==> config.mk <==
export PLATFORM = ihp-sg13g2
export DESIGN_NAME = register_file_multiport_flat
export DESIGN_NICKNAME = d
export VERILOG_FILES = /design/src/rtl/register_file_multiport_pkg.sv /design/src/rtl/register_file_multiport_if.sv /design/src/rtl/register_file_multiport_read_port.sv /design/src/rtl/register_file_multiport.sv /design/src/flat_wrapper.sv
export SDC_FILE = /design/constraint.sdc
export NUM_CORES = 2
export LEC_CHECK = 0
export BUFFER_PORTS_ARGS = -buffer_cell sg13g2_buf_2
export CAP_MARGIN = 10
export CORE_UTILIZATION = 35
export CTS_BUF_LIST = sg13g2_buf_8 sg13g2_buf_16
export DETAILED_ROUTE_END_ITERATION = 10
export SLEW_MARGIN = 20
export SYNTH_ARGS = -nofsm -noshare
export SYNTH_HDL_FRONTEND = slang
export SYNTH_SLANG_ARGS = --single-unit
==> constraint.sdc <==
create_clock -name clock -period 3.25 [get_ports clock]
set_input_delay 0.325 -clock clock [delete_from_list [all_inputs] [get_ports clock]]
set_output_delay 0.325 -clock clock [all_outputs]
set_load 0.005 [all_outputs]
==> src/rtl/register_file_multiport_pkg.sv <==
// register_file_multiport_pkg: shared state encoding and default widths for the register file
package register_file_multiport_pkg;
    typedef enum logic {CLEAR = 1'b0, READY = 1'b1} state_e;
    localparam int DEFAULT_DATA_WIDTH = 32;
    localparam int DEFAULT_ADDRESS_WIDTH = 5;
    localparam int DEFAULT_READ_PORTS = 2;
endpackage

==> src/rtl/register_file_multiport_if.sv <==
// register_file_multiport_if: read, write, writeback-release and issue-reserve signals of the register file
interface register_file_multiport_if
    import register_file_multiport_pkg::*;
#(
    parameter int DATA_WIDTH = DEFAULT_DATA_WIDTH,
    parameter int ADDRESS_WIDTH = DEFAULT_ADDRESS_WIDTH,
    parameter int READ_PORTS = DEFAULT_READ_PORTS
);
    logic ready;
    logic [READ_PORTS-1:0] read_enable;
    logic [READ_PORTS*ADDRESS_WIDTH-1:0] read_address;
    logic [READ_PORTS*DATA_WIDTH-1:0] read_data;
    logic [READ_PORTS-1:0] read_busy;
    logic write_enable_0, write_enable_1;
    logic [ADDRESS_WIDTH-1:0] write_address_0, write_address_1;
    logic [DATA_WIDTH-1:0] write_data_0, write_data_1;
    logic write_release_0, write_release_1;
    logic reserve_enable;
    logic [ADDRESS_WIDTH-1:0] reserve_address;
    modport master (
        input ready, read_data, read_busy,
        output read_enable, read_address, write_enable_0, write_enable_1,
        output write_address_0, write_address_1, write_data_0, write_data_1,
        output write_release_0, write_release_1, reserve_enable, reserve_address
    );
    modport slave (
        output ready, read_data, read_busy,
        input read_enable, read_address, write_enable_0, write_enable_1,
        input write_address_0, write_address_1, write_data_0, write_data_1,
        input write_release_0, write_release_1, reserve_enable, reserve_address
    );
endinterface

==> src/rtl/register_file_multiport_read_port.sv <==
// register_file_multiport_read_port: one read port's write-bypass priority mux and busy qualification
module register_file_multiport_read_port #(
    parameter int DATA_WIDTH = 32,
    parameter int ADDRESS_WIDTH = 5,
    parameter bit HARDWIRED_ZERO = 1'b1
) (
    input  logic                     ready_i,
    input  logic                     enable_i,
    input  logic [ADDRESS_WIDTH-1:0] address_i,
    input  logic [DATA_WIDTH-1:0]    storage_word_i,
    input  logic                     busy_i,
    input  logic                     write_enable_0_i,
    input  logic                     write_enable_1_i,
    input  logic [ADDRESS_WIDTH-1:0] write_address_0_i,
    input  logic [ADDRESS_WIDTH-1:0] write_address_1_i,
    input  logic [DATA_WIDTH-1:0]    write_data_0_i,
    input  logic [DATA_WIDTH-1:0]    write_data_1_i,
    input  logic                     write_release_0_i,
    input  logic                     write_release_1_i,
    output logic [DATA_WIDTH-1:0]    data_o,
    output logic                     busy_o
);
    logic live, hit_0, hit_1, released;
    always_comb begin
        live = ready_i && enable_i && !(HARDWIRED_ZERO && address_i == '0);
        hit_0 = write_enable_0_i && write_address_0_i == address_i;
        hit_1 = write_enable_1_i && write_address_1_i == address_i;
        released = (hit_0 && write_release_0_i) || (hit_1 && write_release_1_i);
        // port 1 outranks port 0, matching the storage write ordering
        data_o = !live ? '0 : hit_1 ? write_data_1_i : hit_0 ? write_data_0_i : storage_word_i;
        busy_o = live && busy_i && !released;
    end
endmodule

==> src/rtl/register_file_multiport.sv <==
// register_file_multiport: multi-read, dual-write register file with bypass, busy scoreboard
// and a post-reset sequencer that zeroes storage one entry per cycle
module register_file_multiport
    import register_file_multiport_pkg::*;
#(
    parameter int DATA_WIDTH = DEFAULT_DATA_WIDTH,
    parameter int ADDRESS_WIDTH = DEFAULT_ADDRESS_WIDTH,
    parameter int READ_PORTS = DEFAULT_READ_PORTS,
    parameter bit HARDWIRED_ZERO = 1'b1
) (
    input logic clock,
    input logic reset,
    register_file_multiport_if.slave bus
);
    localparam int DEPTH = 2 ** ADDRESS_WIDTH;
    localparam logic [ADDRESS_WIDTH-1:0] FIRST_INDEX = ADDRESS_WIDTH'(HARDWIRED_ZERO);
    localparam logic [ADDRESS_WIDTH-1:0] LAST_INDEX = ADDRESS_WIDTH'(DEPTH - 1);

    state_e state_q, state_d;
    logic [ADDRESS_WIDTH-1:0] clear_index_q, clear_index_d;
    logic [DATA_WIDTH-1:0] storage_q [DEPTH];
    logic [DEPTH-1:0] busy_q, busy_d;
    logic ready, write_0, write_1;
    logic [READ_PORTS*DATA_WIDTH-1:0] read_data;
    logic [READ_PORTS-1:0] read_busy;

    assign ready = state_q == READY;
    assign write_0 = ready && bus.write_enable_0 && !(HARDWIRED_ZERO && bus.write_address_0 == '0);
    assign write_1 = ready && bus.write_enable_1 && !(HARDWIRED_ZERO && bus.write_address_1 == '0);
    assign bus.ready = ready;
    assign bus.read_data = read_data;
    assign bus.read_busy = read_busy;

    always_comb begin
        state_d = (state_q == CLEAR && clear_index_q == LAST_INDEX) ? READY : state_q;
        clear_index_d = (state_q == CLEAR && clear_index_q != LAST_INDEX) ? clear_index_q + 1'b1 : clear_index_q;
    end

    always_comb begin
        busy_d = busy_q;
        if (ready && bus.write_enable_0 && bus.write_release_0) busy_d[bus.write_address_0] = 1'b0;
        if (ready && bus.write_enable_1 && bus.write_release_1) busy_d[bus.write_address_1] = 1'b0;
        // reserve is applied last so it beats a release of the same register
        if (ready && bus.reserve_enable && !(HARDWIRED_ZERO && bus.reserve_address == '0))
            busy_d[bus.reserve_address] = 1'b1;
    end

    always_ff @(posedge clock) begin
        if (!reset) begin
            state_q <= CLEAR;
            clear_index_q <= FIRST_INDEX;
            busy_q <= '0;
        end else begin
            state_q <= state_d;
            clear_index_q <= clear_index_d;
            busy_q <= busy_d;
        end
    end

    // storage has no reset of its own; the CLEAR walk zeroes it
    always_ff @(posedge clock) begin
        if (reset && state_q == CLEAR) storage_q[clear_index_q] <= '0;
        if (reset && write_0) storage_q[bus.write_address_0] <= bus.write_data_0;
        if (reset && write_1) storage_q[bus.write_address_1] <= bus.write_data_1;
    end

    for (genvar p = 0; p < READ_PORTS; p++) begin : g_read
        logic [ADDRESS_WIDTH-1:0] address;
        assign address = bus.read_address[p*ADDRESS_WIDTH +: ADDRESS_WIDTH];
        register_file_multiport_read_port #(
            .DATA_WIDTH(DATA_WIDTH),
            .ADDRESS_WIDTH(ADDRESS_WIDTH),
            .HARDWIRED_ZERO(HARDWIRED_ZERO)
        ) u_port (
            .ready_i(ready),
            .enable_i(bus.read_enable[p]),
            .address_i(address),
            .storage_word_i(storage_q[address]),
            .busy_i(busy_q[address]),
            .write_enable_0_i(bus.write_enable_0),
            .write_enable_1_i(bus.write_enable_1),
            .write_address_0_i(bus.write_address_0),
            .write_address_1_i(bus.write_address_1),
            .write_data_0_i(bus.write_data_0),
            .write_data_1_i(bus.write_data_1),
            .write_release_0_i(bus.write_release_0),
            .write_release_1_i(bus.write_release_1),
            .data_o(read_data[p*DATA_WIDTH +: DATA_WIDTH]),
            .busy_o(read_busy[p])
        );
    end
endmodule

==> src/flat_wrapper.sv <==
// flat-port wrapper written by rule: the top's interface ports become plain ports
module register_file_multiport_flat import register_file_multiport_pkg::*;
#(
    parameter int DATA_WIDTH = DEFAULT_DATA_WIDTH,
    parameter int ADDRESS_WIDTH = DEFAULT_ADDRESS_WIDTH,
    parameter int READ_PORTS = DEFAULT_READ_PORTS,
    parameter bit HARDWIRED_ZERO = 1'b1
)
  (clock, reset, bus_ready, bus_read_data, bus_read_busy, bus_read_enable, bus_read_address, bus_write_enable_0, bus_write_enable_1, bus_write_address_0, bus_write_address_1, bus_write_data_0, bus_write_data_1, bus_write_release_0, bus_write_release_1, bus_reserve_enable, bus_reserve_address);
  register_file_multiport_if #(.DATA_WIDTH(DATA_WIDTH), .ADDRESS_WIDTH(ADDRESS_WIDTH), .READ_PORTS(READ_PORTS)) bus_i ();
  input logic clock;
  input logic reset;
  output wire logic [$bits(bus_i.ready)-1:0] bus_ready;
  output wire logic [$bits(bus_i.read_data)-1:0] bus_read_data;
  output wire logic [$bits(bus_i.read_busy)-1:0] bus_read_busy;
  input wire logic [$bits(bus_i.read_enable)-1:0] bus_read_enable;
  input wire logic [$bits(bus_i.read_address)-1:0] bus_read_address;
  input wire logic [$bits(bus_i.write_enable_0)-1:0] bus_write_enable_0;
  input wire logic [$bits(bus_i.write_enable_1)-1:0] bus_write_enable_1;
  input wire logic [$bits(bus_i.write_address_0)-1:0] bus_write_address_0;
  input wire logic [$bits(bus_i.write_address_1)-1:0] bus_write_address_1;
  input wire logic [$bits(bus_i.write_data_0)-1:0] bus_write_data_0;
  input wire logic [$bits(bus_i.write_data_1)-1:0] bus_write_data_1;
  input wire logic [$bits(bus_i.write_release_0)-1:0] bus_write_release_0;
  input wire logic [$bits(bus_i.write_release_1)-1:0] bus_write_release_1;
  input wire logic [$bits(bus_i.reserve_enable)-1:0] bus_reserve_enable;
  input wire logic [$bits(bus_i.reserve_address)-1:0] bus_reserve_address;
  assign bus_ready = bus_i.ready;
  assign bus_read_data = bus_i.read_data;
  assign bus_read_busy = bus_i.read_busy;
  assign bus_i.read_enable = bus_read_enable;
  assign bus_i.read_address = bus_read_address;
  assign bus_i.write_enable_0 = bus_write_enable_0;
  assign bus_i.write_enable_1 = bus_write_enable_1;
  assign bus_i.write_address_0 = bus_write_address_0;
  assign bus_i.write_address_1 = bus_write_address_1;
  assign bus_i.write_data_0 = bus_write_data_0;
  assign bus_i.write_data_1 = bus_write_data_1;
  assign bus_i.write_release_0 = bus_write_release_0;
  assign bus_i.write_release_1 = bus_write_release_1;
  assign bus_i.reserve_enable = bus_reserve_enable;
  assign bus_i.reserve_address = bus_reserve_address;
  register_file_multiport #(.DATA_WIDTH(DATA_WIDTH), .ADDRESS_WIDTH(ADDRESS_WIDTH), .READ_PORTS(READ_PORTS), .HARDWIRED_ZERO(HARDWIRED_ZERO)) u_core (.clock(clock), .reset(reset), .bus(bus_i));
endmodule
==> results.md <==
- Power Total: 0.03383 W
- Final hold violation count: 0
- Clock latency on the worst-skew pair: 440 ps
- Die Width: 646.1 um
- Core area: 371600 um^2
- Sequential element share of the synthesized area: 39.81%
- Setup bufs post-CTS: 0
- CP required: 2920 ps
- DRC: 0
- Antenna violations before repair: 4
- Bufs on Longest Clock Path: 4
- Post-synth top area share: 39.81%
- Post-synthesis mux area share: 31.84%
- Rel. slew slack: 40.22%
- Period utilisation layout: 95.36%
- Area growth syn-to-layout: 12.52%
- CTS H-Tree Depth: 5
- Final setup fails: 0
- Max-fanout violation count: 2
- Worst-path clk slew: 20 ps
- R2r startpoint: u_core.bus.ready
- Yosys warnings: 1
- Clock share of power: 38.2%
- Clock tree from TritonCTS: built
- Main combinational cell family by area after synthesis: multiplexers
- Root buf cell: buf_16
- Cell Area, Synth: 130700 um^2
- Avg WL per Cell: 52.21 um
- Final net count: 8427
- Unrepaired setup endpoints after global routing: false
- Chip Height: 646.1 um
- Max Transition Viols Final: 0
- Critical Path Fanout Max: 8
- Worst R2R End: u_core.storage_q[19][21]
- Layout cell share with drive strength beyond 1: 7.548%
- I/O Buffers: 164
- Fillers: 22320
- Detail Placement HPWL: 336900 um
- Vias in the first global route: 58740
- PD cells: 230.0 nW/um^2
- Startpoint Class: input pin
- Total wire length: 435100 um
- Hold path depth: 2
- Synthesized instance count: 6736
- Row count: 161
- Most common cell in the netlist: mux2_1
- CTS Buf Count: 182
- Vias/cell: 7.480
- Hold Path Class: input pin to flop
- Post-route minimum period: 3099 ps
- GRT overflow: 0
- Hold Path Sink: u_core.storage_q[15][26]
- Hold Crit Start: bus_write_data_1[26]
- Multi-input gate area: 67050 um^2
- Worst IR drop on VDD: 9.394 mV
- Syn avg cell area: 19.40 um^2
- Switching Fraction: 18.00%
- Compound-Gate Fraction of Synth Area: 9.307%
- CP Capture Type: output port
- Crit path DAT: 2770 ps
- GP Congestion: 0.5579
- Flop pwr share: 54.2%
- Pleak: 14880 nW
- First-pass GRT wire length: 583100 um
- Routed vias: 62340
- Post-synthesis xor/xnor area fraction: 0.2443%
- Clock sinks: 1062
- Worst Reg-to-Reg Cells: 6
- Gr usage total: 12.95%
- Register area: 52030 um^2
- Critical path type: input pin to output port
- Yosys reg bits: 1062
- Simple-gate share of the synthesized area: 9.901%
- # Taps: 0
- DIE AREA: 417400 um^2
- Starting Density: 35.17%
- Initial DRC Count: 6220
- Largest net degree at the start of global routing: 17
- Top post-synthesis cells by count: mux2_1, dfrbpq_1, nor2_1
- Status: complete, but fails checks
- Detail Route Antenna Nets: 0
- Dominant cell type by area after synthesis: dfrbpq_1
- 1st-pass router iterations: 5
- Max Clock Freq: 322.7 MHz
- Setup Skew: 17.38 ps
- I/O pin total: 165
- Comb power frac: 7.5%
- Internal power: 0.02772 W
- Prevailing post-synth register cell: dfrbpq_1
- NetSw: 0.006089 W
- Library cells used by synthesis: 39
- Failing checks: fanout limit
- Worst-margin pin slew: 1499 ps
- TNS Setup: 0 ps
- Ranking of synthesized cells by area: dfrbpq_1, mux2_1, mux4_1
- Setup slack, reg-to-reg: 230 ps
- Max-cap violations: 0
## sequential cells by signal, indices dropped and copies added, names as in the netlist
name / cells
u_core.storage_q: 1024
u_core.busy_q: 32
u_core.bus.ready: 1
u_core.clear_index_q: 5
## kinds of logic (layout without fill, tap and decap cells)
family	Yosys count	count (layout)
muxes	1705	1705
DFF	1062	1062
AOI/OAI and AO/OA	1253	1253
other	1	1063
buffers and inverters	1075	1611
xor gates and xnor gates	22	22
and+or+nand+nor	1618	1618
## cells in the final DEF (no fill, tap or decap), types with 36 or more instances in the layout
cell      instances
buf_2           345
mux4_1          535
and2_1           82
nand3_1          41
nor3_1           94
nor4_1           36
tiehi          1062
nor2_1          815
buf_1           899
dfrbpq_1       1062
mux2_1         1170
a221oi_1         82
nand2b_1         39
buf_16          189
a21oi_1         687
nand2_1         320
o21ai_1         303
a22oi_1         167
nor2b_1         113
inv_1            90
buf_4            44
## cell type report
| class | count | area share [%] |
|---|---|---|
| diodes | 1 | 0.003701 |
| clock inverters | 1 | 0.004935 |
| clock buffers | 187 | 5.768 |
| tie cells | 1062 | 5.241 |
| repair buffers | 1331 | 7.669 |
| inverters | 92 | 0.3430 |
| multi-input cells | 4598 | 45.59 |
| flip-flops and latches | 1062 | 35.38 |
## stage by stage
stage	utilization (%)	area, um^2	worst slack (ps)	hold slack, ps	std cells
after floorplan	-	138400	1426	264.8	7797
after global placement	37.25	138400	135.6	274.2	8135
after detailed placement	37.25	138400	116.6	281.2	8135
after CTS	39.56	147000	118.2	3.642	8329
after global routing	39.58	147100	4.248	17.68	8333
final	39.58	147100	150.8	142.2	8334
## what timing repair did
| item | in CTS | in global routing |
|---|---|---|
| setup endpoints to repair | 0 | 10 |
| gates resized for setup | 0 | 1 |
| hold buffers | 6 | 4 |
| endpoints found under the hold margin | 8 | 8 |
## power groups by stage
stage	Clock [W]	Sequential (W)	Combinational, W
after global placement	0	0.0185	0.00243
after global routing	0.0133	0.0184	0.00267
after detailed placement	0	0.0185	0.00246
final	0.0129	0.0183	0.00255
after CTS	0.0128	0.0183	0.00247
after floorplan	0	0.0184	0.00185
## routing by layer
layer	global-route usage, %	up-vias	routed length [um]
Metal1	-	27770	-
Metal2	28.59	30030	188400
Metal3	21.44	4226	196800
Metal4	2.092	315	44610
Metal5	0.3655	-	5257
## worst max path at each step
stage | startpoint | end | slack, ps | cells after the start
after floorplan | bus_read_address[0] | bus_read_busy[0] | 1430 | 8
after global placement | bus_read_address[6] | bus_read_data[50] | 140 | 11
after detailed placement | u_core.bus.ready | u_core.storage_q[19][21] | 120 | 6
after CTS | u_core.bus.ready | u_core.storage_q[19][22] | 120 | 6
after global routing | bus_read_address[6] | bus_read_data[50] | 4 | 11
final | bus_read_address[6] | bus_read_data[61] | 150 | 12
## worst max-delay path, cell delays in order
cell and delay (ps):
buf_2 190, buf_1 230, buf_2 210, buf_1 250, buf_1 350, mux4_1 250
nor2b_1 100, a21oi_1 40, a21oi_1 90, nor2_1 50, nor3_1 450, buf_2 200
(Power assumes the default switching activity.)
